$ cat src/rtl/shift_sequencer.sv
// ============================================================================
//  Module   : shift_sequencer
//  Brief    : Multi-position shift controller that steps a single-position
//             16-bit shifter once per clock, with a start/done handshake.
//  Revision : 1.0
// ============================================================================
`default_nettype none

// Single-position shifter: sel 0 = left (bit 15 out to overflow), 1 = right.
module shifter16 #(
  parameter int DATA_W = 16
) (
  input  logic [DATA_W-1:0] in_shift,
  input  logic              sel,
  output logic [DATA_W-1:0] out_shift,
  output logic              overflow
);
  always_comb begin
    out_shift = '0;
    overflow  = 1'b0;
    if (!sel) begin
      out_shift = {in_shift[DATA_W-2:0], 1'b0};
      overflow  = in_shift[DATA_W-1];
    end else begin
      out_shift = {1'b0, in_shift[DATA_W-1:1]};
    end
  end
endmodule

module shift_sequencer #(
  parameter int AMT_W  = 4,
  parameter int DATA_W = 16
) (
  input  logic              clk,
  input  logic              rst,
  input  logic              start,
  input  logic [DATA_W-1:0] a,
  input  logic              dir,
  input  logic [AMT_W-1:0]  amount,
  output logic              busy,
  output logic              done,
  output logic [DATA_W-1:0] result,
  output logic              overflow
);
  typedef enum logic [1:0] {
    IDLE  = 2'd0,
    SHIFT = 2'd1,
    DONE  = 2'd2
  } state_t;

  localparam logic [AMT_W-1:0] c_one = AMT_W'(1);

  state_t            r_state;
  state_t            w_next;
  logic [DATA_W-1:0] r_hold;
  logic              r_dir;
  logic [AMT_W-1:0]  r_count;
  logic              r_ovf;
  logic [DATA_W-1:0] w_shifted;
  logic              w_sh_ovf;
  logic              w_accept;

  shifter16 #(.DATA_W(DATA_W)) u_shifter (
    .in_shift  (r_hold),
    .sel       (r_dir),
    .out_shift (w_shifted),
    .overflow  (w_sh_ovf)
  );

  assign w_accept = (r_state == IDLE) && start;

  always_ff @(posedge clk or posedge rst) begin
    if (rst) r_state <= IDLE;
    else     r_state <= w_next;
  end

  always_comb begin
    w_next = r_state;
    busy   = 1'b0;
    done   = 1'b0;
    case (r_state)
      IDLE: begin
        if (start) w_next = (amount != '0) ? SHIFT : DONE;
      end
      SHIFT: begin
        busy = 1'b1;
        if (r_count == c_one) w_next = DONE;
      end
      DONE: begin
        busy   = 1'b1;
        done   = 1'b1;
        w_next = IDLE;
      end
      default: w_next = IDLE;
    endcase
  end

  // Holding register doubles as the result; it only moves on accept or in SHIFT.
  always_ff @(posedge clk or posedge rst) begin
    if (rst) begin
      r_hold  <= '0;
      r_dir   <= 1'b0;
      r_count <= '0;
      r_ovf   <= 1'b0;
    end else if (w_accept) begin
      r_hold  <= a;
      r_dir   <= dir;
      r_count <= amount;
      r_ovf   <= 1'b0;
    end else if (r_state == SHIFT) begin
      r_hold  <= w_shifted;
      r_ovf   <= r_ovf | w_sh_ovf;
      r_count <= r_count - c_one;
    end
  end

  assign result   = r_hold;
  assign overflow = r_ovf;
endmodule

`default_nettype wire

$ cat config.mk
export PLATFORM = ihp-sg13g2
export DESIGN_NAME = shift_sequencer
export DESIGN_NICKNAME = d
export VERILOG_FILES = /design/src/rtl/shift_sequencer.sv
export SDC_FILE = /design/constraint.sdc
export NUM_CORES = 1
export LEC_CHECK = 0
export BUFFER_PORTS_ARGS = -buffer_cell sg13g2_buf_4
export CAP_MARGIN = 40
export CORE_MARGIN = 20
export CORE_UTILIZATION = 45
export DETAILED_ROUTE_END_ITERATION = 10
export PLACE_DENSITY = 0.71
export SLEW_MARGIN = 10
export SYNTH_ARGS = -nofsm -noshare
export SYNTH_HDL_FRONTEND = slang
export SYNTH_SLANG_ARGS = --single-unit
$ cat constraint.sdc
create_clock -name clk -period 1.2 [get_ports clk]
set_clock_uncertainty 0.05 [all_clocks]
set_input_delay 0.24 -clock clk [delete_from_list [all_inputs] [get_ports clk]]
set_output_delay 0.24 -clock clk [all_outputs]
set_load 0.02 [all_outputs]
==> flow_summary.yaml, run 1 <==
synth:
  ys_ff_latch: 24
  synth_top_area_cell: "dfrbpq_1"
  yosys.cell_types.count: 24
  yosys_warnings: 1
  yosysSeqAreaShare: 0.474
  synth_top_area_frac: 0.474
  synthesis.nets: 171
  synth_area_leaders: "dfrbpq_1 (47%), mux2_1 (11%), a22oi_1 (11%), nand2_1 (7.0%), nor2b_1 (3.7%)"
  synth_cells: 147
  syn_area_per_cell_um2: 16.9
  syn_area_um2: 2480
timing:
  slew_violations: 0
  setup_violations: 0
  fin_hold_ws_ns: 0.156
  relSlewSlack: 0.912
  hold_viol_final: 0
  worstMarginPinSlew_ns: 0.221
  rsz0062_at_grt: "no"
  min_period_over_period: 0.919
  fmax_ghz: 0.906
  setup_tns_ns: 0
  drv_fanout: 0
  layout_min_cycle_time_ns: 1.10
finish:
  diodes: 0
  syn_to_final_growth_pct: 28.3
  final_cell_mix: "buf_4 (48), a22oi_1 (25), nand2_1 (24)"
  nets: 230
  final_common_cell: "buf_4"
  drive_above_1_share: 0.284
critical_path:
  worstSetupEndpointType: "output pin"
  arrival_ns: 0.81
  crit_slowest_cell: "dfrbpq_2"
  crit_type: "flop to output pin"
  start_kind: "flop"
  cp.required_ns: 0.91
  slowest_delay_ns: 0.22
  worstPathMaxFanout: 7
  path_cells: "buf_2 > nor2b_1 > or2_1 > buf_4"
die:
  die_h_um: 114
  die_w_um: 114
  row_count: 18
  dieArea_um2: 13100
  core_um2: 5030
  initial_utilization: 0.493
  ios: 43
  tapCellCount: 0
global_route:
  overflow: 0
  grt_pass1_vias: 1256
  grt_pass1_wl_um: 8200
  antenna_found_initial: 0
  grt_max_degree: 9
  grt_usage: 0.0580
power_and_ir_drop:
  swShare: 0.308
  power.leakage_uw: 0.139
  pwr-share-seq: 0.497
  internal-power_uw: 2590
  power_frac_clock: 0.083
  switching_power_uw: 1150
  power_density_nw_per_um2: 1180
  power.share.combinational: 0.419
  peakVddDrop_v: 0.00845
drt:
  routed_via_density: 6.16
  drt-total-wl_um: 5280
  firstDrtPassIters: 4
  route.vias.total: 1257
  antenna_left: 0
  wl_per_cell_um: 25.9
  drt-initial-drc-count: 64
  drc: 0
status:
  outcome: "finished clean"
hold_path:
  hold_class: "primary input to flop"
clock_tree:
  cts_tree: "built"
  cts_hold_buf: 0
  clockRootBuffer: "buf_4"
  cts_made_buffers: 5
  clk_pin_slew_ns: 0.04
  cts_sinks: 24
  htree_levels: 2
  clkLatencyLatePin_ns: 0.19
  ctsLongestPathBuffers: 2
placed_design:
  place_congestion: 0.540
  hpwl_um: 4140
  io_buffer_count: 42
flow_run:
  cap_violations: 0
flip-flops by register name, summed over array words and instances (netlist names):
signal / cells
result: 16
r_count: 4
r_state: 2
overflow: 1
r_dir: 1
critical path, delay by kind of cell, from the launching register on:
family,cells,cell delay (ns)
DFF,1,0.22
buffers and inverters,2,0.20
and+or+nand+nor,2,0.22
layer usage:
metal / routed length (µm) / vias to the layer above / GRT usage
Metal5: 0 / - / 0
Metal4: 119 / 0 / 0
Metal3: 2470 / 30 / 0.0934
Metal2: 2690 / 575 / 0.145
Metal1: - / 652 / -
area by class of cell:
cell class	count	area, µm²
Fill cell	255	1850
Sequential cell	24	1180
Multi-Input combinational cell	106	1120
Timing Repair Buffer	62	771
Clock buffer	5	72.6
Inverter	7	38.1
per-stage QoR:
stage               setup WS (ns)  instances  total power [µW]  utilization  instance area [µm²]
floorplan                   0.173        147              2870            -                 2480
global placement            0.196        197              3390        0.615                 3090
detailed placement          0.178        197              3420        0.615                 3090
CTS                       0.00132        202              3740        0.629                 3160
global route               0.0124        204              3960        0.633                 3180
finish                     0.0968        204              3740        0.633                 3180
worst paths after layout:
kind / start / endpoint / slack [ns] / cells past startpoint
min in group asynchronous: rst / r_state[1] / 0.35 / 2
max in group asynchronous: rst / overflow / 0.53 / 3
min reg2reg: r_state[1] / r_state[0] / 0.24 / 1
min: a[6] / result[6] / 0.16 / 3
max reg2reg: r_state[1] / result[0] / 0.17 / 6
max: r_state[1] / busy / 0.1 / 4
repair_timing:
action	4_1_cts	5_1_grt
endpoints found under the hold margin	0	0
setup buffers	0	2
endpoints found under the setup margin	0	1
gates resized for setup	0	2
synth_stat cells:
cell type  instances
a21oi_1            7
buf_4              2
nor2_2             2
buf_8              3
or2_1              2
buf_2              4
mux2_1            15
nor2b_1           10
nor4_1             3
nor2b_2            1
nand3_1            1
nand2b_2           1
nand3b_1           1
dfrbpq_1          24
nor3_1             3
xnor2_1            1
a22oi_1           25
buf_1              1
inv_1              7
nand2b_1           3
a21o_1             1
nor2_1             4
o21ai_1            2
nand2_1           24
kinds of logic (layout without fill, tap and decap cells):
| group | count (synthesis) | after routing | synth area share |
|---|---|---|---|
| buffers and inverters | 17 | 74 | 0.0732 |
| multiplexers | 15 | 15 | 0.110 |
| flip-flops | 24 | 24 | 0.474 |
| XOR/XNOR | 1 | 1 | 0.00585 |
| AND/OR/NAND/NOR | 55 | 55 | 0.190 |
| AO/OA/AOI/OAI | 35 | 35 | 0.147 |
power by group through the flow:
stage,Combinational [µW],Sequential (µW),Clock [µW]
after global routing,1710,1900,350
after detailed placement,1550,1870,0
after global placement,1530,1860,0
final,1570,1860,312
after CTS,1560,1860,323
after floorplan,965,1910,0
(Power assumes the default switching activity.)
==> run 2, diff against run 1 <==
--- a/config.mk
+++ b/config.mk
@@ -7,10 +7,10 @@
 export LEC_CHECK = 0
 export BUFFER_PORTS_ARGS = -buffer_cell sg13g2_buf_4
 export CAP_MARGIN = 40
-export CORE_MARGIN = 20
+export CORE_MARGIN = 22
 export CORE_UTILIZATION = 45
 export DETAILED_ROUTE_END_ITERATION = 10
-export PLACE_DENSITY = 0.71
+export PLACE_DENSITY = 0.79
 export SLEW_MARGIN = 10
 export SYNTH_ARGS = -nofsm -noshare
 export SYNTH_HDL_FRONTEND = slang
==> run 2 against run 1 <==
Against the previous run:
- critical path depth shrank 1
- critical endpoint unchanged
- critical path type unchanged
- count of clock-buffer cells in the layout is the same
- worst hold slack worse by 0.0093 ns
==> flow_summary.yaml, run 2 (synthesis gave the netlist of run 1 again) <==
placed_design:
  io_buffer_count: 42
  place_congestion: 0.549
  hpwl_um: 4240
clock_tree:
  clk_pin_slew_ns: 0.05
  cts_made_buffers: 5
  clockRootBuffer: "buf_4"
  clkLatencyLatePin_ns: 0.20
  post-cts-setup-buffer-count: 0
  cts_sinks: 24
  htree_levels: 2
  cts_tree: "built"
  cts_hold_buf: 0
  post_cts_resized: 0
  ctsLongestPathBuffers: 2
critical_path:
  crit_type: "flop to output pin"
  worstSetupEndpointType: "output pin"
  cp.required_ns: 0.91
  reg2regPathDepth: 5
  worstPathMaxFanout: 6
  arrival_ns: 0.83
  start_kind: "flop"
drt:
  drt-total-wl_um: 5310
  routed_via_density: 6.14
  wl_per_cell_um: 25.9
  antenna_left: 0
  drt-initial-drc-count: 82
  drc: 0
  firstDrtPassIters: 4
  route.vias.total: 1258
global_route:
  grt_pass1_wl_um: 8470
  overflow: 0
  antenna_found_initial: 0
  grt_max_degree: 9
  grt_pass1_vias: 1255
  grt_usage: 0.0564
timing:
  relSlewSlack: 0.909
  layout_min_cycle_time_ns: 1.12
  worstMarginPinSlew_ns: 0.228
  fmax_ghz: 0.891
  setup_violations: 0
  setup_tns_ns: 0
  min_period_over_period: 0.936
  drv_fanout: 0
  rsz0062_at_grt: "no"
  hold_viol_final: 0
  slew_violations: 0
die:
  dieArea_um2: 14000
  initial_utilization: 0.467
  row_count: 19
  tapCellCount: 0
  die_w_um: 118
  die_h_um: 118
  ios: 43
  core_um2: 5310
finish:
  final_common_cell: "buf_4"
  final_cell_mix: "buf_4 (47), a22oi_1 (25), nand2_1 (24), dfrbpq_1 (24), buf_1 (19)"
  diodes: 0
  nets: 231
  fin_util: 0.598
  syn_to_final_growth_pct: 28.0
  largest_reg_flops: 16
  drive_above_1_share: 0.259
  fill_cells: 290
power_and_ir_drop:
  power.leakage_uw: 0.155
  peakVddDrop_v: 0.0104
  power_density_nw_per_um2: 1180
hold_path:
  worstHoldPathCells: 3
  hold_class: "primary input to flop"
status:
  outcome: "finished clean"
flow_run:
  cap_violations: 0
run 2: report_power, final:
part | switching [µW] | total (µW) | internal (µW)
Clock | 176 | 330 | 154
Sequential | 238 | 1840 | 1600
Combinational | 748 | 1570 | 821
Total | 1160 | 3740 | 2570
run 2: final timing paths:
check	to	slack, ns	from
min reg2reg	overflow	0.28	overflow
max	busy	0.08	r_state[1]
max reg2reg	r_count[3]	0.10	r_state[0]
max in group asynchronous	result[15]	0.55	rst
min in group asynchronous	result[2]	0.34	rst
min	result[3]	0.15	a[3]
run 2: final cells by class:
type                       count  area, µm²  area share
timing repair buffer          63        766       0.241
clock buffer                   5       72.6      0.0229
sequential                    24       1180       0.370
inverter                       7       38.1      0.0120
multi-input combinational    106       1120       0.354
run 2: stage by stage:
step                hold slack, ns  cell area, µm²  setup slack (ns)  std cells  power, µW
finish                       0.147            3180            0.0774        205       3740
detailed placement           0.259            3080             0.124        197       3390
global placement             0.259            3080             0.211        197       3340
CTS                          0.137            3150            0.0144        202       3730
global route                 0.137            3180            0.0101        205       3960
floorplan                    0.233            2480             0.173        147       2870
run 2: critical path, cell delays in order, from the launching register on:
cell	delay, ns
dfrbpq_1	0.24
nor2b_1	0.18
or2_1	0.11
buf_4	0.10
run 2: routing by layer:
layer / vias to the layer above / share of wire / track usage / routed length, µm
Metal4: 0 / 0.018 / 0 / 97
Metal1: 654 / - / - / -
Metal5: - / 0 / 0 / 0
Metal2: 586 / 0.57 / 0.159 / 3030
Metal3: 18 / 0.41 / 0.0772 / 2180
==> run 3, diff against run 2 <==
--- a/config.mk
+++ b/config.mk
@@ -9,6 +9,7 @@
 export CAP_MARGIN = 40
 export CORE_MARGIN = 22
 export CORE_UTILIZATION = 45
+export CTS_BUF_LIST = sg13g2_buf_4
 export DETAILED_ROUTE_END_ITERATION = 10
 export PLACE_DENSITY = 0.79
 export SLEW_MARGIN = 10
==> constraint.sdc (replaced) <==
create_clock -name clk -period 1.25 [get_ports clk]
set_clock_uncertainty 0.05 [all_clocks]
set_input_delay 0.25 -clock clk [delete_from_list [all_inputs] [get_ports clk]]
set_output_delay 0.25 -clock clk [all_outputs]
set_load 0.02 [all_outputs]
==> run 3 against run 2 <==
Against the previous run:
- count of clock-buffer cells in the layout unchanged
- core utilization up 0.068 points
- total power shrank 3.6%
- flip-flop and latch count unchanged
- combinational power shrank 4%
- cell count is the same
- routed wire length is 0.85% higher
- global-route usage fell by 0.081 points
- highest routed layer unchanged
==> flow_summary.yaml, run 3 (synthesis gave the netlist of run 1 again) <==
finish:
  nets: 231
  diodes: 0
  syn_to_final_growth_pct: 28.2
  final_common_cell: "buf_4"
  largest_reg_flops: 16
  final_cell_mix: "buf_4 (47), a22oi_1 (25), nand2_1 (24)"
  drive_above_1_share: 0.268
global_route:
  grt_pass1_vias: 1247
  antenna_found_initial: 0
  overflow: 0
  grt_pass1_wl_um: 8480
  grt_usage: 0.0556
  grt_max_degree: 9
power_and_ir_drop:
  peakVddDrop_v: 0.0170
  pwr-share-seq: 0.495
  internal-power_uw: 2480
  power.share.combinational: 0.420
  power.leakage_uw: 0.156
  power_uw: 3600
  swShare: 0.313
  power_frac_clock: 0.085
  power_density_nw_per_um2: 1130
  switching_power_uw: 1130
clock_tree:
  clk_pin_slew_ns: 0.05
  htree_levels: 2
  clkLatencyLatePin_ns: 0.19
  ctsLongestPathBuffers: 2
  cts_made_buffers: 5
  cts_sinks: 24
  clockRootBuffer: "buf_4"
  cts_hold_buf: 0
  cts_tree: "built"
critical_path:
  crit_slowest_cell: "dfrbpq_2"
  cp.required_ns: 0.95
  path_cells: "nor2b_2 > or2_1 > buf_4"
  worstPathMaxFanout: 8
  start_kind: "flop"
  worstSetupEndpointType: "output pin"
  slowest_delay_ns: 0.24
  arrival_ns: 0.81
  crit_type: "flop to output pin"
die:
  row_count: 19
  die_h_um: 118
  core_um2: 5310
  die_w_um: 118
  initial_utilization: 0.467
  tapCellCount: 0
  ios: 43
  dieArea_um2: 14000
drt:
  drc: 0
  drt-total-wl_um: 5350
  firstDrtPassIters: 4
  drt-initial-drc-count: 92
  routed_via_density: 6.04
  antenna_left: 0
  route.vias.total: 1239
  wl_per_cell_um: 26.1
timing:
  setup_violations: 0
  slew_violations: 0
  worstMarginPinSlew_ns: 0.217
  hold_viol_final: 0
  layout_min_cycle_time_ns: 1.11
  setup_tns_ns: 0
  relSlewSlack: 0.914
  drv_fanout: 0
  min_period_over_period: 0.892
  fmax_ghz: 0.897
  rsz0062_at_grt: "no"
placed_design:
  io_buffer_count: 42
  place_congestion: 0.552
  hpwl_um: 4290
flow_run:
  cap_violations: 0
hold_path:
  hold_class: "primary input to flop"
status:
  outcome: "finished clean"
-- run 3: worst max-delay path, delay by kind of cell (launching register included) --
kind | cells | cell delay, ns
and+or+nand+nor | 2 | 0.28
DFF | 1 | 0.24
buffers and inverters | 1 | 0.10
-- run 3: what timing repair did --
action / CTS / global route
endpoints found under the hold margin: 0 / 0
resized for setup: 0 / 1
endpoints found under the setup margin: 0 / 1
setup buffers: 0 / 3
-- run 3: worst paths after layout --
path                       startpoint    endpoint  slack (ns)  cells past startpoint
max in group asynchronous         rst    overflow        0.57                      3
min in group asynchronous         rst   result[2]        0.37                      2
min reg2reg                  overflow    overflow        0.26                      2
max reg2reg                r_state[1]  r_count[2]        0.17                      5
min                              a[7]   result[7]        0.16                      3
max                        r_state[0]        busy        0.14                      3
-- run 3: cell type report --
type	instances	area (µm²)
fillers	286	2130
multi-input cells	106	1120
inverters	7	38.1
repair buffers	63	767
clock buffers	5	72.6
flip-flops and latches	24	1180
-- run 3: metal layers --
layer,wire length (µm),track usage
Metal5,0,0
Metal3,2180,0.0772
Metal2,3100,0.155
Metal4,78,0
-- run 3: per-stage QoR --
| stage | setup WS, ns | std cells | hold WS [ns] | area (µm²) | utilization |
|---|---|---|---|---|---|
| detailed placement | 0.187 | 197 | 0.251 | 3080 | 0.581 |
| global placement | 0.266 | 197 | 0.248 | 3080 | 0.581 |
| floorplan | 0.213 | 147 | 0.233 | 2480 | - |
| CTS | 0.0409 | 202 | 0.156 | 3160 | 0.594 |
| global route | 0.0459 | 205 | 0.152 | 3180 | 0.599 |
| finish | 0.135 | 205 | 0.163 | 3180 | 0.599 |
-- run 3: power by group through the flow --
stage	clock network, µW	logic (µW)	registers, µW
finish	307	1510	1780
global route	346	1650	1820
CTS	313	1500	1780
detailed placement	0	1480	1790
global placement	0	1440	1770
floorplan	0	926	1830
